Note: the PDK is modified. The flow below ran on ASAP7 with modified .lib files, in which the cells' delays, pin capacitances and power were randomly rescaled. The results are therefore not those of the original ASAP7. The other PDK files (.lef, .gds, wire RC) are unchanged.

File: config.mk
export PLATFORM = asap7
export DESIGN_NAME = load_unit
export DESIGN_NICKNAME = d
export VERILOG_FILES = /design/src/rtl/instruction_pkg.sv /design/src/rtl/load_align.sv /design/src/rtl/load_unit.sv
export SDC_FILE = /design/constraint.sdc
export NUM_CORES = 1
export LEC_CHECK = 0
export BUFFER_PORTS_ARGS = -buffer_cell BUFx2_ASAP7_75t_R
export CELL_PAD_IN_SITES_DETAIL_PLACEMENT = 2
export CELL_PAD_IN_SITES_GLOBAL_PLACEMENT = 2
export CORE_MARGIN = 2.5
export CORE_UTILIZATION = 35
export CORNER = TC
export CTS_BUF_LIST = BUFx8_ASAP7_75t_R BUFx16f_ASAP7_75t_R
export CTS_CLUSTER_SIZE = 12
export DETAILED_ROUTE_END_ITERATION = 8
export PLACE_DENSITY = 0.94
export SKIP_CTS_REPAIR_TIMING = 1
export SYNTH_ARGS = -nofsm -noshare
export SYNTH_HDL_FRONTEND = slang
export SYNTH_SLANG_ARGS = --single-unit
export TC_NLDM_LIB_FILES = /design/modified/asap7sc7p5t_AO_RVT_TT_nldm_211120.lib /design/modified/asap7sc7p5t_INVBUF_RVT_TT_nldm_220122.lib /design/modified/asap7sc7p5t_OA_RVT_TT_nldm_211120.lib /design/modified/asap7sc7p5t_SIMPLE_RVT_TT_nldm_211120.lib /design/modified/asap7sc7p5t_SEQ_RVT_TT_nldm_220123.lib
export TNS_END_PERCENT = 100
File: constraint.sdc
# times in ps, capacitances in fF
create_clock -name clk -period 482 [get_ports clk]
set_input_delay 0 -clock clk [delete_from_list [all_inputs] [get_ports clk]]
set_output_delay 0 -clock clk [all_outputs]
set_load 2 [all_outputs]
File: src/rtl/instruction_pkg.sv
// rtl/instruction_pkg.sv - load funct3 codes, load sequencer states and legality helper
package instruction_pkg;

    localparam logic [2:0] LB  = 3'b000;
    localparam logic [2:0] LH  = 3'b001;
    localparam logic [2:0] LW  = 3'b010;
    localparam logic [2:0] LBU = 3'b100;
    localparam logic [2:0] LHU = 3'b101;

    localparam logic [3:0] MINST_NONE = 4'b1100;

    typedef enum logic [1:0] {
        IDLE = 2'd0,
        REQ  = 2'd1,
        WAIT = 2'd2,
        WB   = 2'd3
    } load_state_t;

    // A load is rejected for an unknown funct3 or an address not aligned to its size
    function automatic logic load_illegal(input logic [2:0] funct3, input logic [1:0] addr_lo);
        logic bad;
        case (funct3)
            LB, LBU:  bad = 1'b0;
            LH, LHU:  bad = addr_lo[0];
            LW:       bad = (addr_lo != 2'b00);
            default:  bad = 1'b1;
        endcase
        return bad;
    endfunction

endpackage

File: src/rtl/load_align.sv
// rtl/load_align.sv - select and sign/zero-extend a load from a memory word
module load_align
    import instruction_pkg::*;
(
    input  logic [2:0]  funct3,
    input  logic [1:0]  addr_lo,
    input  logic [31:0] word,
    output logic [31:0] data
);

    logic [7:0]  byte_sel;
    logic [15:0] half_sel;

    // Pick the addressed byte/half and extend according to the load kind
    always_comb begin
        case (addr_lo)
            2'd0:    byte_sel = word[7:0];
            2'd1:    byte_sel = word[15:8];
            2'd2:    byte_sel = word[23:16];
            default: byte_sel = word[31:24];
        endcase
        half_sel = addr_lo[1] ? word[31:16] : word[15:0];
        case (funct3)
            LB:      data = {{24{byte_sel[7]}}, byte_sel};
            LBU:     data = {24'h0, byte_sel};
            LH:      data = {{16{half_sel[15]}}, half_sel};
            LHU:     data = {16'h0, half_sel};
            default: data = word;
        endcase
    end

endmodule

File: src/rtl/load_unit.sv
// rtl/load_unit.sv - data-memory load sequencer: request, response wait, align, writeback
module load_unit
    import instruction_pkg::*;
#(
    parameter int RESP_TIMEOUT = 255
) (
    input  logic        clk,
    input  logic        reset,
    input  logic [3:0]  minst_i,
    input  logic [31:0] addr_i,
    input  logic [4:0]  rd_i,
    input  logic        rdm_v_i,
    output logic        hazard_o,
    output logic        dreq_v_o,
    output logic [31:0] dreq_addr_o,
    input  logic        dreq_rdy_i,
    input  logic        drsp_v_i,
    input  logic [31:0] drsp_data_i,
    output logic        wb_v_o,
    output logic [4:0]  wb_rd_o,
    output logic [31:0] wb_data_o,
    output logic        err_o
);

    // The counter is compared before incrementing, so the last WAIT cycle sees RESP_TIMEOUT-1
    localparam logic [9:0] TIMEOUT_LAST = 10'(RESP_TIMEOUT - 1);

    load_state_t state_q;
    logic [2:0]  funct3_q;
    logic [1:0]  addr_lo_q;
    logic [4:0]  rd_q;
    logic        rdm_v_q;
    logic [9:0]  cnt_q;
    logic [31:0] data_q;
    logic [31:0] dreq_addr_q;
    logic        hazard_q;
    logic        dreq_v_q;
    logic        wb_v_q;
    logic        err_q;
    logic [31:0] aligned;

    load_align u_align (
        .funct3  (funct3_q),
        .addr_lo (addr_lo_q),
        .word    (drsp_data_i),
        .data    (aligned)
    );

    // Sequencer with registered outputs; reset drops any load in flight without error or writeback
    always_ff @(posedge clk or negedge reset) begin
        if (!reset) begin
            state_q     <= IDLE;
            funct3_q    <= 3'b000;
            addr_lo_q   <= 2'b00;
            rd_q        <= 5'd0;
            rdm_v_q     <= 1'b0;
            cnt_q       <= 10'd0;
            data_q      <= 32'h0;
            dreq_addr_q <= 32'h0;
            hazard_q    <= 1'b0;
            dreq_v_q    <= 1'b0;
            wb_v_q      <= 1'b0;
            err_q       <= 1'b0;
        end else begin
            err_q  <= 1'b0;
            wb_v_q <= 1'b0;
            case (state_q)
                IDLE: begin
                    if (!minst_i[3]) begin
                        funct3_q  <= minst_i[2:0];
                        addr_lo_q <= addr_i[1:0];
                        rd_q      <= rd_i;
                        rdm_v_q   <= rdm_v_i;
                        if (load_illegal(minst_i[2:0], addr_i[1:0])) begin
                            err_q <= 1'b1;
                        end else begin
                            state_q     <= REQ;
                            dreq_addr_q <= {addr_i[31:2], 2'b00};
                            dreq_v_q    <= 1'b1;
                            hazard_q    <= 1'b1;
                        end
                    end
                end
                REQ: begin
                    if (dreq_rdy_i) begin
                        state_q  <= WAIT;
                        cnt_q    <= 10'd0;
                        dreq_v_q <= 1'b0;
                    end
                end
                WAIT: begin
                    if (drsp_v_i) begin
                        data_q   <= aligned;
                        state_q  <= WB;
                        hazard_q <= 1'b0;
                        wb_v_q   <= rdm_v_q;
                    end else if (cnt_q == TIMEOUT_LAST) begin
                        err_q    <= 1'b1;
                        state_q  <= IDLE;
                        hazard_q <= 1'b0;
                    end else if (cnt_q != 10'h3FF) begin
                        cnt_q <= cnt_q + 10'd1;
                    end
                end
                WB: begin
                    state_q <= IDLE;
                end
                default: begin
                    state_q <= IDLE;
                end
            endcase
        end
    end

    assign hazard_o    = hazard_q;
    assign dreq_v_o    = dreq_v_q;
    assign dreq_addr_o = dreq_addr_q;
    assign wb_v_o      = wb_v_q;
    assign wb_rd_o     = rd_q;
    assign wb_data_o   = data_q;
    assign err_o       = err_q;

endmodule

File: asap7_excerpts/config.mk
# Excerpt of asap7/config.mk
# The design's config.mk overrides what is set with ?=.
export DONT_USE_CELLS          = *x1p*_ASAP7* *xp*_ASAP7*
export DONT_USE_CELLS          += SDF* ICG*
export IO_PLACER_H             ?= M4
export IO_PLACER_V             ?= M5
export MIN_ROUTING_LAYER       ?= M2
export MIN_CLK_ROUTING_LAYER   ?= M4
export MAX_ROUTING_LAYER       ?= M7
File: asap7_excerpts/tech.lef
# Excerpt of asap7/lef/asap7_tech_1x_201209.lef
LAYER M2
  TYPE ROUTING ;
  DIRECTION HORIZONTAL ;
  WIDTH 0.018 ;
  PITCH 0.045 0.036 ;
END M2
LAYER M3
  TYPE ROUTING ;
  DIRECTION VERTICAL ;
  PITCH 0.036 ;
  WIDTH 0.018 ;
END M3
LAYER M4
  TYPE ROUTING ;
  DIRECTION HORIZONTAL ;
  PITCH 0.048 ;
  WIDTH 0.024 ;
END M4
LAYER M5
  TYPE ROUTING ;
  DIRECTION VERTICAL ;
  PITCH 0.048 ;
  WIDTH 0.024 ;
END M5
LAYER M6
  TYPE ROUTING ;
  DIRECTION HORIZONTAL ;
  PITCH 0.064 ;
  WIDTH 0.032 ;
END M6
LAYER M7
  TYPE ROUTING ;
  DIRECTION VERTICAL ;
  PITCH 0.064 ;
  WIDTH 0.032 ;
  TYPE ROUTING ;
  DIRECTION VERTICAL ;
END M7
# Excerpt of asap7/lef/asap7sc7p5t_28_R_1x_220121a.lef
SITE asap7sc7p5t
  CLASS CORE ;
  SIZE 0.054 BY 0.270 ;
END asap7sc7p5t
File: asap7_excerpts/setRC.tcl
# Excerpt of asap7/setRC.tcl
# kohm/um and fF/um, for estimates until the routed wires are extracted.
set_layer_rc -layer M2 -resistance 4.62311E-02 -capacitance 1.84542E-01
set_layer_rc -layer M3 -resistance 3.63251E-02 -capacitance 1.53955E-01
set_layer_rc -layer M4 -resistance 2.03083E-02 -capacitance 1.89434E-01
set_layer_rc -layer M5 -resistance 1.93005E-02 -capacitance 1.71593E-01
set_layer_rc -layer M6 -resistance 1.18619E-02 -capacitance 1.76146E-01
set_layer_rc -layer M7 -resistance 1.25311E-02 -capacitance 1.47030E-01
set_wire_rc -signal -resistance 3.23151E-02 -capacitance 1.73323E-01
set_wire_rc -clock -resistance 5.13971E-02 -capacitance 1.44549E-01
File: asap7_excerpts/modified/cells.lib
/* modified .lib (not the original values) */
/* Excerpt of the modified library that the flow read. Cells: for some kinds of gate, the type with
   the most instances after synthesis. It also covers part of the worst setup path after layout.
   Some of that path's arcs have their delay table, with only the index points near the path's slews
   and loads. Of an arc's conditions, only those that set its delay on the path are kept. The other
   tables are samples, cut to their first index points. All files have the units and conditions of
   the first. Everything else is left out. */
/* /design/modified/asap7sc7p5t_AO_RVT_TT_nldm_211120.lib (modified) */
library (asap7sc7p5t_AO_RVT_TT_nldm_211120) {
  delay_model : table_lookup;
  capacitive_load_unit (1,ff);
  leakage_power_unit : "1pW";
  time_unit : "1ps";
  voltage_unit : "1V";
  input_threshold_pct_fall : 50;
  input_threshold_pct_rise : 50;
  nom_voltage : 0.7;
  output_threshold_pct_fall : 50;
  output_threshold_pct_rise : 50;
  slew_lower_threshold_pct_fall : 10;
  slew_lower_threshold_pct_rise : 10;
  slew_upper_threshold_pct_fall : 90;
  slew_upper_threshold_pct_rise : 90;
  lu_table_template (delay_template_7x7_x1) {
    variable_1 : input_net_transition;
    variable_2 : total_output_net_capacitance;
  }
  power_lut_template (power_template_7x7_x1) {
    variable_1 : input_transition_time;
    variable_2 : total_output_net_capacitance;
  }
  cell (AO21x1_ASAP7_75t_R) {
    area : 0.08748;
    leakage_power () {
      value : 133.466;
    }
    pin (Y) {
      direction : output;
      function : "(A1 * A2) + (B)";
      timing () {
        related_pin : "A1";
        timing_sense : positive_unate;
        timing_type : combinational;
        cell_rise (delay_template_7x7_x1) {
          index_1 ("5, 10");
          index_2 ("0.72, 1.44");
          values ( \
            "27.767, 33.217", \
            "29.6121, 35.0594" \
          );
        }
      }
      internal_power () {
        related_pin : "B";
        when : "(!A1 * !A2)";
        rise_power (power_template_7x7_x1) {
          index_1 ("5, 10, 20");
          index_2 ("0.72, 1.44");
          values ( \
            "0.0970291, 0.100921", \
            "0.0930355, 0.0967075", \
            "0.0891226, 0.0922173" \
          );
        }
      }
    }
    pin (A1) {
      direction : input;
      capacitance : 0.739513;
    }
    pin (A2) {
      direction : input;
      capacitance : 0.758127;
    }
    pin (B) {
      direction : input;
      capacitance : 0.75908;
    }
  }
}
/* /design/modified/asap7sc7p5t_INVBUF_RVT_TT_nldm_220122.lib (modified) */
library (asap7sc7p5t_INVBUF_RVT_TT_nldm_211120) {
  lu_table_template (delay_template_7x7_x1) {
    variable_1 : input_net_transition;
    variable_2 : total_output_net_capacitance;
  }
  power_lut_template (power_template_7x7_x1) {
    variable_1 : input_transition_time;
    variable_2 : total_output_net_capacitance;
  }
  cell (BUFx2_ASAP7_75t_R) {
    area : 0.0729;
    leakage_power () {
      value : 156.89;
    }
    pin (Y) {
      direction : output;
      function : "A";
    }
    pin (A) {
      direction : input;
      capacitance : 0.662506;
    }
  }
  cell (BUFx6f_ASAP7_75t_R) {
    area : 0.1458;
    pin (Y) {
      direction : output;
      function : "A";
      timing () {
        related_pin : "A";
        timing_sense : positive_unate;
        timing_type : combinational;
        cell_fall (delay_template_7x7_x1) {
          index_1 ("160, 320");
          index_2 ("11.52, 23.04, 46.08");
          values ( \
            "90.3418, 102.449, 124.073", \
            "117.85, 130.81, 153.084" \
          );
        }
      }
    }
    pin (A) {
      direction : input;
      capacitance : 1.49156;
    }
  }
  cell (INVx1_ASAP7_75t_R) {
    area : 0.04374;
    leakage_power () {
      value : 63.9485;
    }
    pin (Y) {
      direction : output;
      function : "!A";
      timing () {
        related_pin : "A";
        timing_sense : negative_unate;
        timing_type : combinational;
        cell_fall (delay_template_7x7_x1) {
          index_1 ("80, 160, 320");
          index_2 ("2.88, 5.76");
          values ( \
            "31.2048, 44.3139", \
            "41.7036, 59.9046", \
            "55.07, 80.2086" \
          );
        }
      }
      internal_power () {
        related_pin : "A";
        rise_power (power_template_7x7_x1) {
          index_1 ("5, 10, 20");
          index_2 ("0.72, 1.44");
          values ( \
            "0.10334, 0.106043", \
            "0.0988014, 0.101352", \
            "0.0972102, 0.0988227" \
          );
        }
      }
    }
    pin (A) {
      direction : input;
      capacitance : 0.68812;
    }
  }
}
/* /design/modified/asap7sc7p5t_OA_RVT_TT_nldm_211120.lib (modified) */
library (asap7sc7p5t_OA_RVT_TT_nldm_211120) {
  lu_table_template (delay_template_7x7_x1) {
    variable_1 : input_net_transition;
    variable_2 : total_output_net_capacitance;
  }
  cell (OA21x2_ASAP7_75t_R) {
    area : 0.10206;
    leakage_power () {
      value : 122.697;
    }
    pin (Y) {
      direction : output;
      function : "(A1 * B) + (A2 * B)";
    }
    pin (A1) {
      direction : input;
      capacitance : 0.615699;
    }
    pin (A2) {
      direction : input;
      capacitance : 0.649229;
    }
    pin (B) {
      direction : input;
      capacitance : 0.635646;
    }
  }
  cell (OA31x2_ASAP7_75t_R) {
    area : 0.2187;
    pin (Y) {
      direction : output;
      function : "(A1 * B1) + (A2 * B1) + (A3 * B1)";
      timing () {
        related_pin : "B1";
        timing_sense : positive_unate;
        timing_type : combinational;
        when : "(A1 * !A2 * !A3)";
        cell_rise (delay_template_7x7_x1) {
          index_1 ("20, 40, 80");
          index_2 ("1.44, 2.88, 5.76");
          values ( \
            "33.5371, 37.8001, 44.9598", \
            "38.4215, 42.7042, 49.8394", \
            "46.0836, 50.4818, 57.7371" \
          );
        }
      }
    }
    pin (A1) {
      direction : input;
      capacitance : 0.978749;
    }
    pin (A2) {
      direction : input;
      capacitance : 0.983812;
    }
    pin (A3) {
      direction : input;
      capacitance : 1.18064;
    }
    pin (B1) {
      direction : input;
      capacitance : 0.556998;
    }
  }
}
/* /design/modified/asap7sc7p5t_SIMPLE_RVT_TT_nldm_211120.lib (modified) */
library (asap7sc7p5t_SIMPLE_RVT_TT_nldm_211120) {
  lu_table_template (delay_template_7x7_x1) {
    variable_1 : input_net_transition;
    variable_2 : total_output_net_capacitance;
  }
  cell (AND3x1_ASAP7_75t_R) {
    area : 0.08748;
    leakage_power () {
      value : 133.003;
    }
    pin (Y) {
      direction : output;
      function : "(A * B * C)";
      timing () {
        related_pin : "A";
        timing_sense : positive_unate;
        timing_type : combinational;
        cell_rise (delay_template_7x7_x1) {
          index_1 ("5, 10");
          index_2 ("0.72, 1.44, 2.88");
          values ( \
            "37.0164, 43.4087, 54.3406", \
            "39.2063, 45.6785, 56.4849" \
          );
        }
      }
    }
    pin (A) {
      direction : input;
      capacitance : 0.819759;
    }
    pin (B) {
      direction : input;
      capacitance : 0.768691;
    }
    pin (C) {
      direction : input;
      capacitance : 0.767683;
    }
  }
  cell (NAND2x1_ASAP7_75t_R) {
    area : 0.08748;
    leakage_power () {
      value : 70.2513;
    }
    pin (Y) {
      direction : output;
      function : "(!A) + (!B)";
      timing () {
        related_pin : "B";
        timing_sense : negative_unate;
        timing_type : combinational;
        cell_rise (delay_template_7x7_x1) {
          index_1 ("40, 80");
          index_2 ("0.72, 1.44");
          values ( \
            "26.1306, 33.0931", \
            "35.5045, 45.1239" \
          );
        }
      }
    }
    pin (A) {
      direction : input;
      capacitance : 0.990183;
    }
    pin (B) {
      direction : input;
      capacitance : 0.990331;
    }
  }
  cell (NOR2x1_ASAP7_75t_R) {
    area : 0.08748;
    leakage_power () {
      value : 105.861;
    }
    pin (Y) {
      direction : output;
      function : "(!A * !B)";
      timing () {
        related_pin : "A";
        timing_sense : negative_unate;
        timing_type : combinational;
        cell_rise (delay_template_7x7_x1) {
          index_1 ("5, 10, 20");
          index_2 ("0.72, 1.44, 2.88");
          values ( \
            "10.2557, 13.356, 19.4637", \
            "11.9173, 15.042, 21.1814", \
            "14.5553, 18.0323, 24.2046" \
          );
        }
      }
    }
    pin (A) {
      direction : input;
      capacitance : 1.09148;
    }
    pin (B) {
      direction : input;
      capacitance : 1.10873;
    }
  }
  cell (OR3x1_ASAP7_75t_R) {
    area : 0.08748;
    leakage_power () {
      value : 70.1384;
    }
    pin (Y) {
      direction : output;
      function : "(A) + (B) + (C)";
      timing () {
        related_pin : "B";
        timing_sense : positive_unate;
        timing_type : combinational;
        cell_fall (delay_template_7x7_x1) {
          index_1 ("40, 80");
          index_2 ("11.52, 23.04, 46.08");
          values ( \
            "72.2763, 108.596, 181.015", \
            "79.7312, 116.092, 188.497" \
          );
        }
      }
    }
    pin (A) {
      direction : input;
      capacitance : 0.763047;
    }
    pin (B) {
      direction : input;
      capacitance : 0.71345;
    }
    pin (C) {
      direction : input;
      capacitance : 0.713819;
    }
  }
  cell (TIEHIx1_ASAP7_75t_R) {
    area : 0.04374;
    leakage_power () {
      value : 1.26264;
    }
    pin (H) {
      direction : output;
      function : "1";
    }
  }
}
/* /design/modified/asap7sc7p5t_SEQ_RVT_TT_nldm_220123.lib (modified) */
library (asap7sc7p5t_SEQ_RVT_TT_nldm_220123) {
  lu_table_template (delay_template_7x7) {
    variable_1 : input_net_transition;
    variable_2 : total_output_net_capacitance;
  }
  power_lut_template (passive_power_template_7x1) {
    variable_1 : input_transition_time;
  }
  cell (DFFASRHQNx1_ASAP7_75t_R) {
    area : 0.37908;
    leakage_power () {
      value : 352.037;
    }
    pin (QN) {
      direction : output;
      function : "IQN";
      timing () {
        related_pin : "CLK";
        timing_sense : non_unate;
        timing_type : rising_edge;
        cell_rise (delay_template_7x7) {
          index_1 ("20, 40");
          index_2 ("5.76, 11.52");
          values ( \
            "100.194, 129.11", \
            "106.832, 135.719" \
          );
        }
      }
    }
    pin (CLK) {
      direction : input;
      capacitance : 0.560108;
      internal_power () {
        when : "(!D * !RESETN * !SETN * !QN)";
        rise_power (passive_power_template_7x1) {
          index_1 ("5, 10, 20");
          values ( \
            "0.208271, 0.206004, 0.202198" \
          );
        }
      }
    }
    pin (D) {
      direction : input;
      capacitance : 0.679632;
    }
    pin (RESETN) {
      direction : input;
      capacitance : 0.895146;
    }
    pin (SETN) {
      direction : input;
      capacitance : 1.30613;
    }
    ff (IQN,IQNN) {
      clear : "!SETN";
      clocked_on : "CLK";
      next_state : "!D";
      preset : "!RESETN";
    }
  }
}
The following results are with the modified .lib, not the original.
* The excerpt's cells in the synthesized netlist
** Cells by type
- INVx1 :: count 91, total area 3.980 µm²
- DFFASRHQNx1 :: count 89, total area 33.738 µm²
- AO21x1 :: count 65, total area 5.686 µm²
- AND3x1 :: count 35, total area 3.062 µm²
- NAND2x1 :: count 32, total area 2.799 µm²
- OR3x1 :: count 16, total area 1.400 µm²
- OA21x2 :: count 10, total area 1.021 µm²
- BUFx2 :: count 10, total area 0.729 µm²
- BUFx6f :: count 7, total area 1.021 µm²
- NOR2x1 :: count 7, total area 0.612 µm²
- OA31x2 :: count 4, total area 0.875 µm²
- TIEHIx1 :: count 1, total area 0.044 µm²
- other types (26) :: count 130, total area 15.513 µm²
- total :: count 497, total area 70.480 µm²

* Cell delays on the worst setup path of the routed design
Loads are pin plus wire capacitance. Wire resistance can move a delay away from a plain table lookup.
** Start of the path
- Path kind :: register to register
- Clock arrival at the launching flip-flop :: 105.8 ps
** Arc by arc
- DFFASRHQNx1 :: arc CLK -> QN, transitions rise -> rise, input wire delay 0.0 ps, slew at the input 36.3 ps, fanout 8, load 7.46 fF, cell delay 113.3 ps
- INVx1 :: arc A -> Y, transitions rise -> fall, input wire delay 1.3 ps, slew at the input 95.4 ps, fanout 5, load 4.52 fF, cell delay 41.0 ps
- OR3x1 :: arc B -> Y, transitions fall -> fall, input wire delay 0.4 ps, slew at the input 51.1 ps, fanout 19, load 21.50 fF, cell delay 100.0 ps
- BUFx6f :: arc A -> Y, transitions fall -> fall, input wire delay 6.1 ps, slew at the input 161.2 ps, fanout 13, load 20.65 fF, cell delay 98.7 ps
- NAND2x1 :: arc B -> Y, transitions fall -> rise, input wire delay 3.4 ps, slew at the input 58.3 ps, fanout 1, load 1.09 fF, cell delay 34.6 ps
- OA31x2 :: arc B1 -> Y, transitions rise -> rise, input wire delay 0.2 ps, slew at the input 36.8 ps, fanout 1, load 0.94 fF, cell delay 36.1 ps
** At the end point
- Arrival :: 540.8 ps
- Required time :: 564.8 ps
- Setup slack :: 23.9 ps

The following results are with the modified .lib, not the original.
==> flow_metrics.env <==
export IMPL_yosysTopAreaCell="DFFASRHQNx1"
export IMPL_die_w_um=19.19
export IMPL_power_mw=1.156
export IMPL_syn_inst=497
export IMPL_pre_cts_slack_ps=51.22
export IMPL_cp_depth=5
export IMPL_routedWlPerCell_um=3.119
export IMPL_synthSimpleGateAreaFrac_pct=18.20
export IMPL_setup_violations_final=0
export IMPL_grt_pass1_wl_um=3237
export IMPL_rrSetupSlack_ps=24
export IMPL_dr_pass1_iters=4
export IMPL_drive_gt1_share_pct=44.97
export IMPL_grt_busiest_layer="M3"
export IMPL_r2r_start="state_q[0]"
export IMPL_rr_endpoint="wb_data_o[14]"
export IMPL_synth_comb_area_leader="compound AO/OA/AOI/OAI gates"
export IMPL_grt_util_m2_pct=13.73
export IMPL_gr_total_overflow=0
export IMPL_p_clk_share_pct=14.4
export IMPL_grt_start_max_net_pins=59
export IMPL_drc=0
export IMPL_start_util_pct=36.18
export IMPL_rsz0062_at_grt="false"
export IMPL_synth_compound_area_share_pct=23.07
export IMPL_syn_to_final_growth_pct=41.19
export IMPL_endpoint="wb_data_o[14]"
export IMPL_async_flop_share_pct=100.0
export IMPL_seq_area_frac_synth_pct=47.87
export IMPL_syn_area_um2=70.48
export IMPL_fin_crit_ps=458.1
export IMPL_synth_area_leaders="DFFASRHQNx1, AO21x1, INVx1, AOI22x1, AND3x1"
export IMPL_p_sw_mw=0.5919
export IMPL_critPathMaxFanout=19
export IMPL_synth_commonest_cells="INVx1, DFFASRHQNx1, AO21x1, AND3x1, NAND2x1"
export IMPL_drtIter0Drc=169
export IMPL_cts_buffers=9
export IMPL_use_m4_pct=3.560
export IMPL_finalHoldViolations=0
export IMPL_nets=947
export IMPL_postSynthAreaPerCell_um2=0.1418
export IMPL_track_usage_pct=7.082
export IMPL_finalClockSkew_ps=8.357
export IMPL_hold_class="primary input to flop"
export IMPL_antenna_cells=0
export IMPL_cp_arrival_ps=541
export IMPL_rows=51
export IMPL_status="finished clean"
export IMPL_p_seq_share_pct=30.2
export IMPL_portBuffers=148
export IMPL_n_fill_cell=1349
export IMPL_worst_path_buf_inv=2
export IMPL_cts_num_sinks=89
export IMPL_start_kind="flop"
export IMPL_cts_tree="done"
export IMPL_yosysMostFrequentCell="INVx1"
export IMPL_synth_top_area_share_pct=47.87
export IMPL_synthXorXnorAreaFrac_pct=0
export IMPL_fin_tns_setup_ps=0
export IMPL_max_slew_margin_pct=25.36
export IMPL_crit_path_cell_trace="INVx1 -> OR3x1 -> BUFx6f -> NAND2x1 -> OA31x2"
export IMPL_die_y_um=19.19
export IMPL_viasPerCell=6.705
export IMPL_synth_ff_type="DFFASRHQNx1"
export IMPL_period_share_pct=95.03
export IMPL_cp_required_ps=565
export IMPL_fmax_mhz=2183
export IMPL_synth_yosys_warnings=1
export IMPL_gp_congestion=0.5740
export IMPL_crit_start="state_q[0]"
export IMPL_cpPeakStageDelay_ps=113
export IMPL_clkLatencyLatePin_ps=106
export IMPL_worst_slack_ps=23.93
export IMPL_worst_pin_slew_ps=238.8
export IMPL_crit_type="flop to flop"
export IMPL_wirelength_um=3044
export IMPL_grt_util_m3_pct=13.88
export IMPL_ys_ff_latch=89
export IMPL_vias=6544
export IMPL_slew_violations=0
export IMPL_grt_pass1_vias=5464
export IMPL_place_hpwl_um=1735
export IMPL_ys_types=38
export IMPL_synthAdderAreaFrac_pct=0
export IMPL_cp_slowest_cell="DFFASRHQNx1"
export IMPL_maxCapViolCount=0
export IMPL_ant_nets=0
export IMPL_die_area_um2=368.3
export IMPL_powerDensity_mw_per_mm2=11610
export IMPL_core_region_area_um2=194.8
export IMPL_ioPinCount=151
export IMPL_irDropWorstVdd_mv=2.953
export IMPL_critPathCaptureType="flop"
export IMPL_swShare_pct=51.22
export IMPL_p_leak_nw=78.04
export IMPL_p_comb_share_pct=55.4
export IMPL_cp_top_family="buffers and inverters"
export IMPL_h_tree_depth=3
export IMPL_clk_pin_slew_ps=36
export IMPL_internal_power_mw=0.5637
export IMPL_rr_worst_depth=5
export IMPL_cts_max_path_buffers=2
export IMPL_root_buffer="BUFx8"
## logic make-up (layout without fill, tap and decap cells)
kind of cell | Yosys count | in the layout
DFF | 89 | 89
AOI/OAI and AO/OA | 141 | 141
other | 2 | 91
and+or+nand+nor | 142 | 142
buffers and inverters | 123 | 411
## metrics by stage
step	utilization (%)	cells	hold slack, ps	cell area, µm²
final	51.08	976	3.018	99.51
after global routing	51.08	976	0.9609	99.51
after CTS	45.64	832	-82.40	88.91
after detailed placement	44.16	816	39.61	86.02
after global placement	44.16	816	38.35	86.02
after floorplan	-	586	-25.18	74.37
## how the worst min path moves through the flow
| stage | startpoint | endpoint | cells past startpoint |
|---|---|---|---|
| after detailed placement | addr_i[18] | dreq_addr_o[18] | 2 |
| after global routing | drsp_data_i[13] | wb_data_o[13] | 4 |
| final | drsp_data_i[13] | wb_data_o[13] | 4 |
| after floorplan | reset | addr_lo_q[0] | 0 |
| after CTS | addr_i[18] | dreq_addr_o[18] | 2 |
| after global placement | addr_i[18] | dreq_addr_o[18] | 2 |
## cell usage in the layout (no fill, tap or decap), types with 4 or more instances in the layout
cell type	Yosys	layout
BUFx3	7	5
BUFx6f	7	6
BUFx2	10	290
DFFASRHQNx1	89	89
NAND2x1	32	32
AO222x2	4	4
AOI21x1	9	9
BUFx8	0	10
AOI22x1	22	22
AO21x1	65	65
AO22x1	4	4
NOR2x1	7	7
TIEHIx1	1	89
AND2x2	31	31
INVx1	91	91
OR3x1	16	16
OA21x2	10	10
OA31x2	4	4
AND3x1	35	35
OR4x1	6	6
OA22x2	4	4
OR2x2	6	6
## tightest hold or removal path: cells and delay by family
family | cells | cell delay [ps]
AO/OA/AOI/OAI | 2 | 69
buffers and inverters | 2 | 61
## layer usage
layer  vias up  wire length [µm]  part of all wire, %
M7           -                 0                    0
M5           0               172                  5.7
M6           0                 0                    0
M1        2305                 -                    -
M3         430              1680                   55
M2        3711               927                   30
M4          98               263                  8.6
## registers in the layout, summed over array words and instances, names as in the netlist
| name | cells |
|---|---|
| addr_lo_q | 2 |
| cnt_q | 10 |
| dreq_addr_o | 30 |
| dreq_v_o | 1 |
| err_o | 1 |
| funct3_q | 3 |
| hazard_o | 1 |
| rdm_v_q | 1 |
| state_q | 2 |
| wb_data_o | 32 |
| wb_rd_o | 5 |
| wb_v_o | 1 |
## layout make-up
class / instances / area, µm² / area share (%)
Clock buffer: 10 / 1.895 / 1.905
Multi-Input combinational cell: 283 / 29.09 / 29.23
Inverter: 92 / 4.097 / 4.117
Tap cell: 102 / 2.974 / 2.989
Tie cell: 91 / 3.980 / 4.000
Timing Repair Buffer: 303 / 22.74 / 22.86
Clock inverter: 6 / 0.9914 / 0.9963
Sequential cell: 89 / 33.74 / 33.90
## power by group through the flow
stage	Clock [mW]	Combinational (mW)	Sequential, mW
2_1_floorplan	0	0.466	0.325
3_3_place_gp	0	0.581	0.343
3_5_place_dp	0	0.592	0.346
4_1_cts	0.163	0.596	0.341
5_1_grt	0.173	0.669	0.354
6_report	0.166	0.640	0.349
Power figures use the tool's default switching activity.
